==> src/rtl/mpmc9_pkg.sv <==
// Shared types and constants for the mpmc9 strip sequencer.
package mpmc9_pkg;

  typedef enum logic [2:0] {
    SEQ_IDLE    = 3'd0,
    SEQ_WR_DATA = 3'd1,
    SEQ_WR_CMD  = 3'd2,
    SEQ_RD_CMD  = 3'd3,
    SEQ_RD_WAIT = 3'd4,
    SEQ_DONE    = 3'd5
  } seq_state_t;

  localparam logic [2:0] CMD_WRITE = 3'b000;
  localparam logic [2:0] CMD_READ  = 3'b001;

  localparam int unsigned       WDOG_W     = 12;
  localparam logic [WDOG_W-1:0] WDOG_LIMIT = 12'hFFF;

endpackage

==> src/rtl/mpmc9_rd_return_cnt.sv <==
// Counts returning MIG read beats; flags when the beat for strip 'last' has arrived.
module mpmc9_rd_return_cnt #(
  parameter int unsigned STRIP_W = 6
) (
  input  logic               clk,
  input  logic               rst_n,
  input  logic               clr,
  input  logic               en,
  input  logic               beat,
  input  logic [STRIP_W-1:0] last,
  output logic               rd_valid,
  output logic [STRIP_W-1:0] rd_strip,
  output logic               all_returned,
  output logic               last_beat_c
);

  logic [STRIP_W-1:0] cnt;
  logic               take_c;

  assign take_c      = en && beat && !all_returned;
  assign last_beat_c = take_c && (cnt == last);

  // Count saturates at last so it never wraps.
  always_ff @(posedge clk) begin
    if (!rst_n) begin
      cnt          <= '0;
      rd_valid     <= 1'b0;
      rd_strip     <= '0;
      all_returned <= 1'b0;
    end else begin
      rd_valid <= take_c;
      if (clr) begin
        cnt          <= '0;
        rd_strip     <= '0;
        all_returned <= 1'b0;
      end else if (take_c) begin
        rd_strip <= cnt;
        if (cnt == last) all_returned <= 1'b1;
        else             cnt          <= cnt + STRIP_W'(1);
      end
    end
  end

endmodule

==> src/rtl/mpmc9_strip_seq.sv <==
// Sequences one multi-strip read/write burst onto the MIG app interface.
// Optional stall watchdog with err output: define MPMC9_SEQ_WATCHDOG_EN.
module mpmc9_strip_seq
  import mpmc9_pkg::*;
#(
  parameter int unsigned ADDR_W   = 29,
  parameter int unsigned DATA_W   = 128,
  parameter int unsigned STRIP_W  = 6,
  parameter int unsigned ADDR_INC = 8
) (
  input  logic                  clk,
  input  logic                  rst_n,
  input  logic                  calib_done,
  input  logic                  req,
  input  logic                  req_we,
  input  logic [ADDR_W-1:0]     req_adr,
  input  logic [STRIP_W-1:0]    req_num_strips,
  output logic                  req_ack,
  output logic                  busy,
  output logic                  done,
`ifdef MPMC9_SEQ_WATCHDOG_EN
  output logic                  err,
`endif
  input  logic [DATA_W-1:0]     wr_data,
  input  logic [DATA_W/8-1:0]   wr_mask,
  output logic [STRIP_W-1:0]    strip_cnt,
  output logic                  app_en,
  output logic [2:0]            app_cmd,
  output logic [ADDR_W-1:0]     app_addr,
  input  logic                  app_rdy,
  output logic                  app_wdf_wren,
  output logic                  app_wdf_end,
  output logic [DATA_W-1:0]     app_wdf_data,
  output logic [DATA_W/8-1:0]   app_wdf_mask,
  input  logic                  app_wdf_rdy,
  input  logic                  app_rd_data_valid,
  output logic                  rd_valid,
  output logic [STRIP_W-1:0]    rd_strip
);

  seq_state_t         state, next_state;
  logic [STRIP_W-1:0] last;
  logic               accept_c, step_c, cmd_last_c, busy_st_c, wdog_fire_c;
  logic               en_d, wren_d, busy_d;
  logic               rd_en_c, all_returned, last_beat_c;

  assign cmd_last_c = (strip_cnt == last);
  assign busy_st_c  = state inside {SEQ_WR_DATA, SEQ_WR_CMD, SEQ_RD_CMD, SEQ_RD_WAIT};
  assign rd_en_c    = (state == SEQ_RD_CMD) || (state == SEQ_RD_WAIT);

  // Write data is indexed by strip_cnt and qualified by the registered wren.
  assign app_wdf_data = wr_data;
  assign app_wdf_mask = wr_mask;
  assign app_wdf_end  = app_wdf_wren;

  mpmc9_rd_return_cnt #(.STRIP_W(STRIP_W)) u_rd_cnt (
    .clk          (clk),
    .rst_n        (rst_n),
    .clr          (accept_c),
    .en           (rd_en_c),
    .beat         (app_rd_data_valid),
    .last         (last),
    .rd_valid     (rd_valid),
    .rd_strip     (rd_strip),
    .all_returned (all_returned),
    .last_beat_c  (last_beat_c)
  );

  always_ff @(posedge clk) begin
    if (!rst_n) state <= SEQ_IDLE;
    else        state <= next_state;
  end

  always_comb begin
    next_state = state;
    case (state)
      SEQ_IDLE:    if (req && calib_done) next_state = req_we ? SEQ_WR_DATA : SEQ_RD_CMD;
      SEQ_WR_DATA: if (app_wdf_rdy) next_state = SEQ_WR_CMD;
      SEQ_WR_CMD:  if (app_rdy) next_state = cmd_last_c ? SEQ_DONE : SEQ_WR_DATA;
      SEQ_RD_CMD:  if (app_rdy && cmd_last_c) next_state = SEQ_RD_WAIT;
      SEQ_RD_WAIT: if (all_returned || last_beat_c) next_state = SEQ_DONE;
      SEQ_DONE:    next_state = SEQ_IDLE;
      default:     next_state = SEQ_IDLE;
    endcase
    if (wdog_fire_c) next_state = SEQ_DONE;
  end

  // Output process: next values of the registered handshake outputs.
  always_comb begin
    accept_c = 1'b0;
    step_c   = 1'b0;
    case (state)
      SEQ_IDLE:               accept_c = req && calib_done;
      SEQ_WR_CMD, SEQ_RD_CMD: step_c   = app_rdy && !cmd_last_c && !wdog_fire_c;
      default: ;
    endcase
    en_d   = (next_state == SEQ_WR_CMD) || (next_state == SEQ_RD_CMD);
    wren_d = (next_state == SEQ_WR_DATA);
    busy_d = next_state inside {SEQ_WR_DATA, SEQ_WR_CMD, SEQ_RD_CMD, SEQ_RD_WAIT};
  end

  always_ff @(posedge clk) begin
    if (!rst_n) begin
      req_ack      <= 1'b0;
      busy         <= 1'b0;
      done         <= 1'b0;
      app_en       <= 1'b0;
      app_wdf_wren <= 1'b0;
      app_cmd      <= 3'b000;
      app_addr     <= '0;
      strip_cnt    <= '0;
      last         <= '0;
    end else begin
      req_ack      <= accept_c;
      busy         <= busy_d;
      done         <= (state == SEQ_DONE);
      app_en       <= en_d;
      app_wdf_wren <= wren_d;
      if (accept_c) begin
        app_addr  <= req_adr;
        last      <= req_num_strips;
        app_cmd   <= req_we ? CMD_WRITE : CMD_READ;
        strip_cnt <= '0;
      end else if (step_c) begin
        app_addr  <= app_addr + ADDR_W'(ADDR_INC);
        strip_cnt <= strip_cnt + STRIP_W'(1);
      end
    end
  end

`ifdef MPMC9_SEQ_WATCHDOG_EN
  logic [WDOG_W-1:0] wdog_cnt;
  logic              wdog_hit;

  assign wdog_fire_c = busy_st_c && (wdog_cnt == WDOG_LIMIT);

  // Any MIG handshake activity while busy restarts the stall window.
  always_ff @(posedge clk) begin
    if (!rst_n) begin
      wdog_cnt <= '0;
      wdog_hit <= 1'b0;
      err      <= 1'b0;
    end else begin
      if (!busy_st_c || app_rdy || app_wdf_rdy || app_rd_data_valid) wdog_cnt <= '0;
      else if (!wdog_fire_c)                                         wdog_cnt <= wdog_cnt + WDOG_W'(1);
      if (accept_c)         wdog_hit <= 1'b0;
      else if (wdog_fire_c) wdog_hit <= 1'b1;
      err <= (state == SEQ_DONE) && wdog_hit;
    end
  end
`else
  assign wdog_fire_c = 1'b0;
`endif

endmodule

==> config.mk <==
export PLATFORM = asap7
export DESIGN_NAME = mpmc9_strip_seq
export DESIGN_NICKNAME = d
export VERILOG_FILES = /design/src/rtl/mpmc9_pkg.sv /design/src/rtl/mpmc9_rd_return_cnt.sv /design/src/rtl/mpmc9_strip_seq.sv
export SDC_FILE = /design/constraint.sdc
export NUM_CORES = 1
export LEC_CHECK = 0
export BUFFER_PORTS_ARGS = -buffer_cell BUFx2_ASAP7_75t_R
export CAP_MARGIN = 10
export CORE_UTILIZATION = 30
export CORNER = WC
export CTS_BUF_LIST = BUFx8_ASAP7_75t_R BUFx16f_ASAP7_75t_R
export CTS_CLUSTER_SIZE = 14
export DETAILED_ROUTE_END_ITERATION = 7
export PLACE_DENSITY = 0.64
export SKIP_LAST_GASP = 1
export SYNTH_ARGS = -nofsm -noshare
export SYNTH_HDL_FRONTEND = slang
export SYNTH_SLANG_ARGS = --single-unit
==> constraint.sdc <==
# times in ps, capacitances in fF
create_clock -name clk -period 669 [get_ports clk]
set_input_delay 66.9 -clock clk [delete_from_list [all_inputs] [get_ports clk]]
set_output_delay 66.9 -clock clk [all_outputs]
set_load 10 [all_outputs]
==> qor.txt, run 1 <==
Share of post-route cells with drive strength above 1 = 43.6%
Clock Skew = 4.54 ps
M3 GRT Util = 10.2%
Seq cells post-synth = 63
# hold bufs at CTS = 0
Setup TNS = 0 ps
Chip Height = 16.3 um
Syn Area/Cell = 0.109 sq um
Drt first pass iters = 4
Part of the cycle the worst path needs = 80.8%
CTS Buf Count = 9
CTS tree = done
Setup ws final = 128 ps
Initial Utilization = 30.7%
Setup violations, final = 0
First-pass GRT wire length = 1900 um
Vias per cell = 6.94
Cells after Synth = 560
Fin cells = 588
Core Rows = 52
Worst EP required = 724 ps
Pre-CTS setup slack = 130 ps
Status = completed
Hpwl dp = 984 um
Core box area = 199 sq um
H-tree Lvls = 3
CP endpoint kind = flop
M4 Track Usage GR = 2.81%
Pin count of the biggest net entering global routing = 33
Synth-to-Final Area Change = -1.72%
Gr ovfl total = 0
Worst-Skew Late Latency = 75 ps
Max FO, Critical Path = 9
Setup bufs post-CTS = 0
Pleak = 789 nW
Utilization after layout = 30.1%
Placed insts = 572
Crit start category = flop
Sequential area share after synthesis = 30.0%
Hold/Removal Path Class = input pin to flop
Vias in the first global route = 3,749
CTS sink cnt = 63
Port Buffers = 91
M2 Track Usage GR = 11.8%
Gr busiest metal = M2
Pwr/cell area = 4150 nW/um^2
Chip Width = 16.3 um
WP data arrival = 596 ps
Diodes inserted = 0
Maximum clock insertion buffer count = 2
Slew headroom = 52.6%
Clk root buf = BUFx8
Post-synth top area share = 30.0%
Max VDD drop = 1.06 mV
Drt drc = 0
Multi-input gate area = 25.9 sq um
CTS resizes = 0
Final ANT Viol Nets = 0
Drt wl/cell = 2.14 um
DIE AREA = 265 sq um
RePlAce Congestion = 0.544
Setup CP Type = flop to flop
FF/Latch Area = 18.4 sq um
Fin. max-slew vios = 0
I/O Pins = 382
Worst-Margin Slew = 152 ps
Fillers = 924
GRT Util Overall = 5.68%
Leading area contributor after synthesis = DFFHQNx1
Top cells by area, synth = DFFHQNx1 (30%), BUFx2 (23%), XNOR2x2 (5.0%), INVx1 (4.5%), OA21x2 (3.8%)
Synthesized area = 61.2 sq um
Hold Fails Final Rpt = 0
Yosys warns = 1
Clock transition at the registers of the reported paths = 22 ps
Post-synthesis cell type count = 31
Unrepaired setup endpoints after global routing = no
WL final = 1260 um
Via count = 4,083
Fmax = 1850 MHz
Max Cap Viol = 0
Min cycle time layout = 541 ps
Iter 0 DRT Violations = 94
Fin nets = 666
[cell type report]
| type | instances | area share (%) |
|---|---|---|
| clock buffers | 13 | 4.27 |
| repair buffers | 98 | 11.9 |
| inverters | 63 | 4.58 |
| tie cells | 2 | 0.146 |
| multi-input cells | 242 | 43.1 |
| clock inverters | 3 | 0.340 |
| well taps | 104 | 5.04 |
| flip-flops and latches | 63 | 30.6 |
[metrics by stage]
step	area, sq um	hold slack, ps	power, W
finish	60.1	23.4	0.000249
CTS	60.1	21.8	0.000251
global placement	57.3	105	0.000157
global route	60.1	21.2	0.000256
floorplan	61.2	80.6	0.000200
detailed placement	57.3	105	0.000157
[power by group]
part | switching, W | internal [W] | leakage, nW
logic | 0.0000324 | 0.0000209 | 571
clock network | 0.0000348 | 0.0000604 | 53.3
registers | 0.00000476 | 0.0000953 | 165
total | 0.0000719 | 0.000177 | 789
[Yosys cell counts]
master / number
NOR3x1: 1
AO21x1: 9
AO221x1: 1
AOI211x1: 1
OR4x1: 9
OR2x2: 12
OA221x2: 1
AOI21x1: 6
XNOR2x2: 19
OR5x1: 8
DFFHQNx1: 63
BUFx6f: 2
AND4x1: 6
XNOR2x1: 2
OA21x2: 23
AO32x1: 11
AO22x1: 4
XOR2x2: 2
AND5x1: 2
NAND3x1: 1
INVx1: 63
NAND2x1: 18
NOR2x1: 8
OA31x2: 1
AND2x2: 20
OR3x1: 23
AND3x1: 21
BUFx2: 189
OA211x2: 19
OAI21x1: 14
TIELOx1: 1
[sequential cells by signal, indices dropped and copies added (netlist names)]
name and cells:
app_addr 29, last 6, strip_cnt 6, u_rd_cnt.cnt 6, u_rd_cnt.rd_strip 6, state 3
app_cmd 1, app_wdf_end 1, busy 1, done 1, req_ack 1, u_rd_cnt.all_returned 1
u_rd_cnt.rd_valid 1
[critical path, stage by stage, from the launching register on]
cell	delay [ps]
DFFHQNx1	102
OR5x1	108
OR3x1	88
OR3x1	69
OR3x1	62
XNOR2x1	39
NOR2x1	16
OA21x2	35
[placed cells by master (no fill, tap or decap), types with 2 or more instances in the layout]
cell type	count
OA211x2	19
BUFx3	2
AND3x1	21
AO32x1	11
AOI21x1	6
INVx3	2
AND4x1	6
OA21x2	23
OAI21x1	14
XOR2x2	2
XNOR2x2	19
BUFx2	96
OR2x2	12
DFFHQNx1	63
INVx1	63
AND2x2	20
TIELOx1	2
OR3x1	23
BUFx16f	2
NOR2x1	8
AO21x1	9
AND5x1	2
NAND2x1	18
OR5x1	8
AO22x1	4
XNOR2x1	2
BUFx8	11
OR4x1	9
[kinds of logic after synthesis]
| group | Yosys count | synth area share (%) |
|---|---|---|
| AOI/OAI and AO/OA | 90 | 16.8 |
| xor gates and xnor gates | 23 | 6.08 |
| buffers and inverters | 254 | 27.5 |
| DFF | 63 | 30.0 |
| other | 1 | 0.0715 |
| and+or+nand+nor | 129 | 19.5 |
[per-layer routing]
metal | part of all wire, % | wire length (um)
M3 | 42 | 532
M6 | 0.71 | 9
M7 | 0 | 0
M5 | 7.5 | 94
M2 | 38 | 478
M4 | 11 | 143
[final timing paths]
check | end | slack, ps | startpoint | cells after the start
worst min-delay path | app_addr[8] | 23 | req_adr[8] | 2
worst max-delay path | app_addr[23] | 128 | app_addr[5] | 7
worst max register to register | app_addr[23] | 128 | app_addr[5] | 7
worst min register to register | app_addr[28] | 106 | app_addr[28] | 2
No activity file was read; power rests on OpenSTA's default activity.
==> inputs of run 2 (changes only) <==
--- a/config.mk
+++ b/config.mk
@@ -5,6 +5,7 @@
 export SDC_FILE = /design/constraint.sdc
 export NUM_CORES = 1
 export LEC_CHECK = 0
+export ABC_AREA = 1
 export BUFFER_PORTS_ARGS = -buffer_cell BUFx2_ASAP7_75t_R
 export CAP_MARGIN = 10
 export CORE_UTILIZATION = 30
@@ -12,7 +13,7 @@
 export CTS_BUF_LIST = BUFx8_ASAP7_75t_R BUFx16f_ASAP7_75t_R
 export CTS_CLUSTER_SIZE = 14
 export DETAILED_ROUTE_END_ITERATION = 7
-export PLACE_DENSITY = 0.64
+export PLACE_DENSITY = 0.65
 export SKIP_LAST_GASP = 1
 export SYNTH_ARGS = -nofsm -noshare
 export SYNTH_HDL_FRONTEND = slang
==> constraint.sdc (replaced) <==
# times in ps, capacitances in fF
create_clock -name clk -period 440 [get_ports clk]
set_input_delay 44 -clock clk [delete_from_list [all_inputs] [get_ports clk]]
set_output_delay 44 -clock clk [all_outputs]
set_load 10 [all_outputs]
==> run 2 against run 1 <==
  * Highest routed layer unchanged
  * Critical path type unchanged
  * Design area is 20% higher
  * Largest cell class unchanged
  * Clock power grew 25%
  * Flip-flop and latch count stayed put
  * Clock skew is 0.51 ps lower
  * Wire length increased by 6.0%
  * Cell count grew 24%
  * Non-clock buffer count increased by 59
  * Critical endpoint is now app_addr[9]
==> qor.txt, run 2 <==
Status = completed
Synthesized area = 66.2 sq um
Setup CP Type = flop to flop
Synth-to-Final Area Change = 8.94%
Async S/R FF share, synth = 0%
RePlAce Congestion = 0.548
Pre-CTS setup slack = 1.58 ps
Chip Height = 16.9 um
Reg-to-reg slack, setup = 13 ps
Iter 0 DRT Violations = 33
CP endpoint kind = flop
Clock transition at the registers of the reported paths = 21 ps
Pin count of the biggest net entering global routing = 19
R2r endpoint = app_addr[9]
Max Cap Viol = 0
Setup violations, final = 0
Most common cell after layout, fill and taps aside = BUFx2
Worst EP required = 496 ps
Max VDD drop = 1.91 mV
Vias per cell = 6.21
Core box area = 216 sq um
Fin nets = 801
Worst Setup SP = last[5]
Core Rows = 54
Post-synth top area share = 27.7%
R2r startpoint = last[5]
Pwr/cell area = 5130 nW/um^2
Sequential area share after synthesis = 27.7%
DIE AREA = 284 sq um
CTS sink cnt = 63
Worst Hold Path EP = app_addr[11]
Slew headroom = 49.0%
I/O Pins = 382
Via count = 4,513
CTS tree = done
Hpwl dp = 1040 um
GRT Util Overall = 5.60%
H-tree Lvls = 3
Max FO, Critical Path = 7
Syn Area/Cell = 0.109 sq um
Most frequent cell after synthesis = BUFx2
Synth top cells by count = BUFx2 (155), INVx1 (77), DFFHQNx1 (63), NAND2x1 (37), NOR2x1 (37)
Initial Utilization = 30.7%
Crit start category = flop
Reg2reg path depth = 10
Post-synthesis cell type count = 34
Share of post-route cells with drive strength above 1 = 43.9%
Seq cells post-synth = 63
Fmax = 2340 MHz
Fin cells = 727
Fillers = 1,035
Min cycle time layout = 427 ps
Placed insts = 685
Drt drc = 0
Yosys warns = 1
Commonest non-fill, non-tap cells in the layout = BUFx2 (142), INVx1 (79), DFFHQNx1 (63), OA21x2 (36)
Drt first pass iters = 3
First-pass GRT wire length = 2010 um
Most flop-heavy register = app_addr
Maximum clock insertion buffer count = 2
Hold/Removal Path Class = input pin to flop
Setup TNS = 0 ps
Part of the cycle the worst path needs = 96.9%
Vias in the first global route = 4,108
CTS Buf Count = 9
WHS Path Cells = 3
Top cells by area, synth = DFFHQNx1 (28%), BUFx2 (17%), OA21x2 (5.5%), AOI21x1 (5.3%), INVx1 (5.1%)
Worst-Margin Slew = 163 ps
Chip Width = 16.9 um
Total power = 0.000370 W
Pleak = 953 nW
Cells after Synth = 607
Clock Skew = 4.03 ps
Ys flop type = DFFHQNx1
Gr ovfl total = 0
Drt wl/cell = 1.83 um
Port Buffers = 91
Unrepaired setup endpoints after global routing = yes
Clk root buf = BUFx8
WL final = 1330 um
WP data arrival = 482 ps
Max FFs per register = 29
Hold path start = req_adr[11]
Leading area contributor after synthesis = DFFHQNx1
Setup ws final = 13.4 ps
Final ANT Viol Nets = 0
Diodes inserted = 0
Fin. max-slew vios = 0
Hold Fails Final Rpt = 0
Worst-Skew Late Latency = 75 ps
-- run 2: metrics by stage --
step	cell area, sq um	util [%]	hold slack [ps]
after floorplan	66.4	-	52.0
after global placement	67.4	31.2	77.1
after detailed placement	67.4	31.2	76.5
after CTS	70.3	32.6	1.00
after global routing	72.1	33.4	3.17
final	72.1	33.4	5.07
-- run 2: worst max path at each step --
stage	end	slack, ps	depth (start not counted)
after floorplan	u_rd_cnt.cnt[2]	-18	8
after global routing	app_wdf_end	-3	11
after global placement	app_addr[24]	10	10
final	app_addr[9]	13	10
after detailed placement	app_addr[24]	2	10
after CTS	app_addr[24]	4	10
-- run 2: layout make-up --
class / count / area [sq um] / area share, %
multi-input cells: 296 / 32.1 / 44.4
flip-flops and latches: 63 / 18.4 / 25.5
repair buffers: 157 / 12.3 / 17.1
inverters: 84 / 3.88 / 5.38
well taps: 108 / 3.15 / 4.37
clock buffers: 11 / 1.92 / 2.67
clock inverters: 5 / 0.292 / 0.404
tie cells: 2 / 0.0875 / 0.121
repair inverters: 1 / 0.0729 / 0.101
-- run 2: cells by family after synthesis --
kind of cell | after synthesis | share of synthesized area (%)
flops | 63 | 27.7
other cells | 1 | 0.0661
compound gates | 127 | 21.4
xor+xnor | 16 | 3.87
simple gates | 153 | 22.8
buf+inv | 247 | 24.1
-- run 2: timing repair --
action / CTS / global route
endpoints found under the setup margin: 0 / 15
setup buffers: 0 / 15
hold endpoints to repair: 10 / 0
hold buffers: 10 / 0
gates resized for setup: 0 / 8
-- run 2: per-layer routing --
layer / vias up / GRT usage (%) / wire length [um]
M7: - / 0 / 0
M6: 0 / 0.847 / 13
M5: 56 / 2.28 / 85
M4: 289 / 2.37 / 121
M3: 193 / 10.3 / 584
M2: 2193 / 12.0 / 528
M1: 1782 / - / -
-- run 2: critical path, stage by stage, from the launching register on --
cell	delay, ps
DFFHQNx1	84
XOR2x2	58
NOR2x1	18
NAND2x1	27
NOR2x2	28
NOR2x2	26
NOR2x2	28
BUFx2	42
INVx3	22
AND3x1	39
OA21x2	31
-- run 2: report_power, final --
| group | leakage, nW | internal, W | switching (W) | total, W |
|---|---|---|---|---|
| sequential | 163 | 0.000144 | 0.00000388 | 0.000148 |
| clock | 39.8 | 0.0000685 | 0.0000504 | 0.000119 |
| combinational | 751 | 0.0000403 | 0.0000628 | 0.000104 |
| total | 953 | 0.000252 | 0.000117 | 0.000370 |
==> inputs of run 3 (changes only) <==
--- a/config.mk
+++ b/config.mk
@@ -8,12 +8,14 @@
 export ABC_AREA = 1
 export BUFFER_PORTS_ARGS = -buffer_cell BUFx2_ASAP7_75t_R
 export CAP_MARGIN = 10
-export CORE_UTILIZATION = 30
+export CELL_PAD_IN_SITES_DETAIL_PLACEMENT = 1
+export CELL_PAD_IN_SITES_GLOBAL_PLACEMENT = 2
+export CORE_UTILIZATION = 20
 export CORNER = WC
 export CTS_BUF_LIST = BUFx8_ASAP7_75t_R BUFx16f_ASAP7_75t_R
 export CTS_CLUSTER_SIZE = 14
 export DETAILED_ROUTE_END_ITERATION = 7
-export PLACE_DENSITY = 0.65
+export PLACE_DENSITY = 0.78
 export SKIP_LAST_GASP = 1
 export SYNTH_ARGS = -nofsm -noshare
 export SYNTH_HDL_FRONTEND = slang
==> run 3 against run 2 <==
  * Clock power increased by 18%
  * Count of clock-buffer cells in the layout unchanged
  * Design area increased by 0.30%
  * Hold slack worse by 0.20 ps
  * Global-route usage shrank 1.0 points
  * Via count up 0.44%
  * Highest routed layer unchanged
==> qor.txt, run 3 (same netlist as run 2, synthesis figures left out) <==
Status = completed
R2r startpoint = state[2]
Pin count of the biggest net entering global routing = 18
CTS sink cnt = 63
Worst stage delay on the critical path = 92 ps
H-tree Lvls = 3
Hold Fails Final Rpt = 0
Vias in the first global route = 4,364
Worst-Skew Late Latency = 78 ps
Crit start category = flop
Gate power share = 25.6%
Reg-to-reg slack, setup = 17 ps
I/O Pins = 382
Part of the cycle the worst path needs = 96.2%
Most common cell after layout, fill and taps aside = BUFx2
Commonest non-fill, non-tap cells in the layout = BUFx2 (136), INVx1 (76), DFFHQNx1 (63), NOR2x1 (36), OA21x2 (36)
Drt first pass iters = 2
Port Buffers = 91
Setup TNS = 0 ps
Fmax = 2360 MHz
WL final = 1530 um
WP data arrival = 481 ps
Clk root buf = BUFx8
P_int = 0.000262 W
Worst Setup SP = state[2]
Clock transition at the registers of the reported paths = 23 ps
Most flop-heavy register = app_addr
Min cycle time layout = 423 ps
Final ANT Viol Nets = 0
Core box area = 328 sq um
Synth-to-Final Area Change = 9.27%
Setup violations, final = 0
CP Capture Point = app_addr[9]
Pleak = 946 nW
Max FFs per register = 29
Pwr/cell area = 5350 nW/um^2
Max VDD drop = 1.37 mV
Via count = 4,533
CP Cell Sequence = BUFx3, NAND3x1, NOR2x1, BUFx6f, BUFx3, NOR2x1, AO21x1, AND3x1, OA21x2
First-pass GRT wire length = 2330 um
Chip Height = 20.2 um
DIE AREA = 408 sq um
Hold slack = 4.86 ps
Gr ovfl total = 0
Max FO, Critical Path = 12
Fin nets = 791
Worst-Margin Slew = 144 ps
Clock group share of total power = 36.3%
Iter 0 DRT Violations = 64
DP Area = 68.0 sq um
Diodes inserted = 0
R2r endpoint = app_addr[9]
Crit-path slowest cell = DFFHQNx1
CP endpoint kind = flop
Drt drc = 0
Hpwl dp = 1230 um
Slew headroom = 54.9%
Setup CP Type = flop to flop
Hold/Removal Path Class = input pin to flop
CTS Buf Count = 9
Reg power frac = 38.1%
Switch share = 32.1%
Max Cap Viol = 0
Fin area = 72.4 sq um
Utilization after layout = 22.0%
Net Switching = 0.000124 W
GRT Util Overall = 4.60%
Drt wl/cell = 2.06 um
Maximum clock insertion buffer count = 2
Fin. max-slew vios = 0
Clock Skew = 4.89 ps
Unrepaired setup endpoints after global routing = yes
Worst EP required = 498 ps
Share of post-route cells with drive strength above 1 = 43.5%
Initial Utilization = 20.2%
Vias per cell = 6.10
RePlAce Congestion = 0.523
Chip Width = 20.2 um
Core Rows = 67
Total power = 0.000387 W
Reg2reg path depth = 9
CTS tree = done
run 3: changes by cell type in the layout (fill, tap and decap cells not counted), moves of 2 or more:
cell / change
BUFx5: -2
INVx5: +2
BUFx16f: +2
INVx1: -3
BUFx3: +2
BUFx6f: -4
BUFx8: -2
BUFx2: -6
run 3: layout make-up:
type	count	area (sq um)
Tap cell	134	3.91
Inverter	84	3.89
Fill cell	1645	256
Sequential cell	63	18.4
Tie cell	2	0.0875
Multi-Input combinational cell	296	32.1
Timing Repair Buffer	148	11.3
Clock inverter	5	0.408
Clock buffer	11	2.22
run 3: repair_timing:
item	in CTS	in global routing
setup buffers	3	3
endpoints found under the setup margin	3	22
pin swaps	2	5
hold endpoints to repair	11	0
hold buffers	11	0
gates resized for setup	1	10
run 3: power by group through the flow:
stage                     registers [W]  logic (W)  clock network, W
after floorplan                0.000152   0.000154                 0
after global placement         0.000152  0.0000962                 0
after detailed placement       0.000152  0.0000967                 0
after CTS                      0.000148  0.0000988          0.000143
after global routing           0.000148   0.000104          0.000147
final                          0.000148  0.0000992          0.000140
run 3: worst max-delay path: cells and delay by family, from the launching register on:
| kind | cells | cell delay [ps] |
|---|---|---|
| DFF | 1 | 92 |
| AOI/OAI and AO/OA | 2 | 57 |
| and+or+nand+nor | 4 | 119 |
| buffers and inverters | 3 | 134 |
run 3: per-layer routing:
metal | GRT usage (%) | wire, um | up-vias
M1 | - | - | 1760
M2 | 10.6 | 651 | 2271
M3 | 8.27 | 646 | 194
M4 | 1.74 | 119 | 230
M5 | 1.54 | 93 | 78
M6 | 0.741 | 18 | 0
M7 | 0 | 0 | -
run 3: worst min-delay path by stage:
stage | slack [ps] | end | start | depth (start not counted)
global route | 3 | app_addr[17] | req_adr[17] | 3
global placement | 77 | app_cmd[0] | app_cmd[0] | 1
finish | 5 | app_addr[17] | req_adr[17] | 3
detailed placement | 76 | app_cmd[0] | app_cmd[0] | 1
CTS | 2 | app_addr[17] | req_adr[17] | 3
floorplan | 52 | app_addr[11] | req_adr[11] | 2
run 3: stage by stage:
stage	std cells	worst slack, ps
2_1_floorplan	608	-18.4
3_3_place_gp	710	-4.75
3_5_place_dp	710	-10.6
4_1_cts	740	1.70
5_1_grt	743	-2.37
6_report	743	16.6
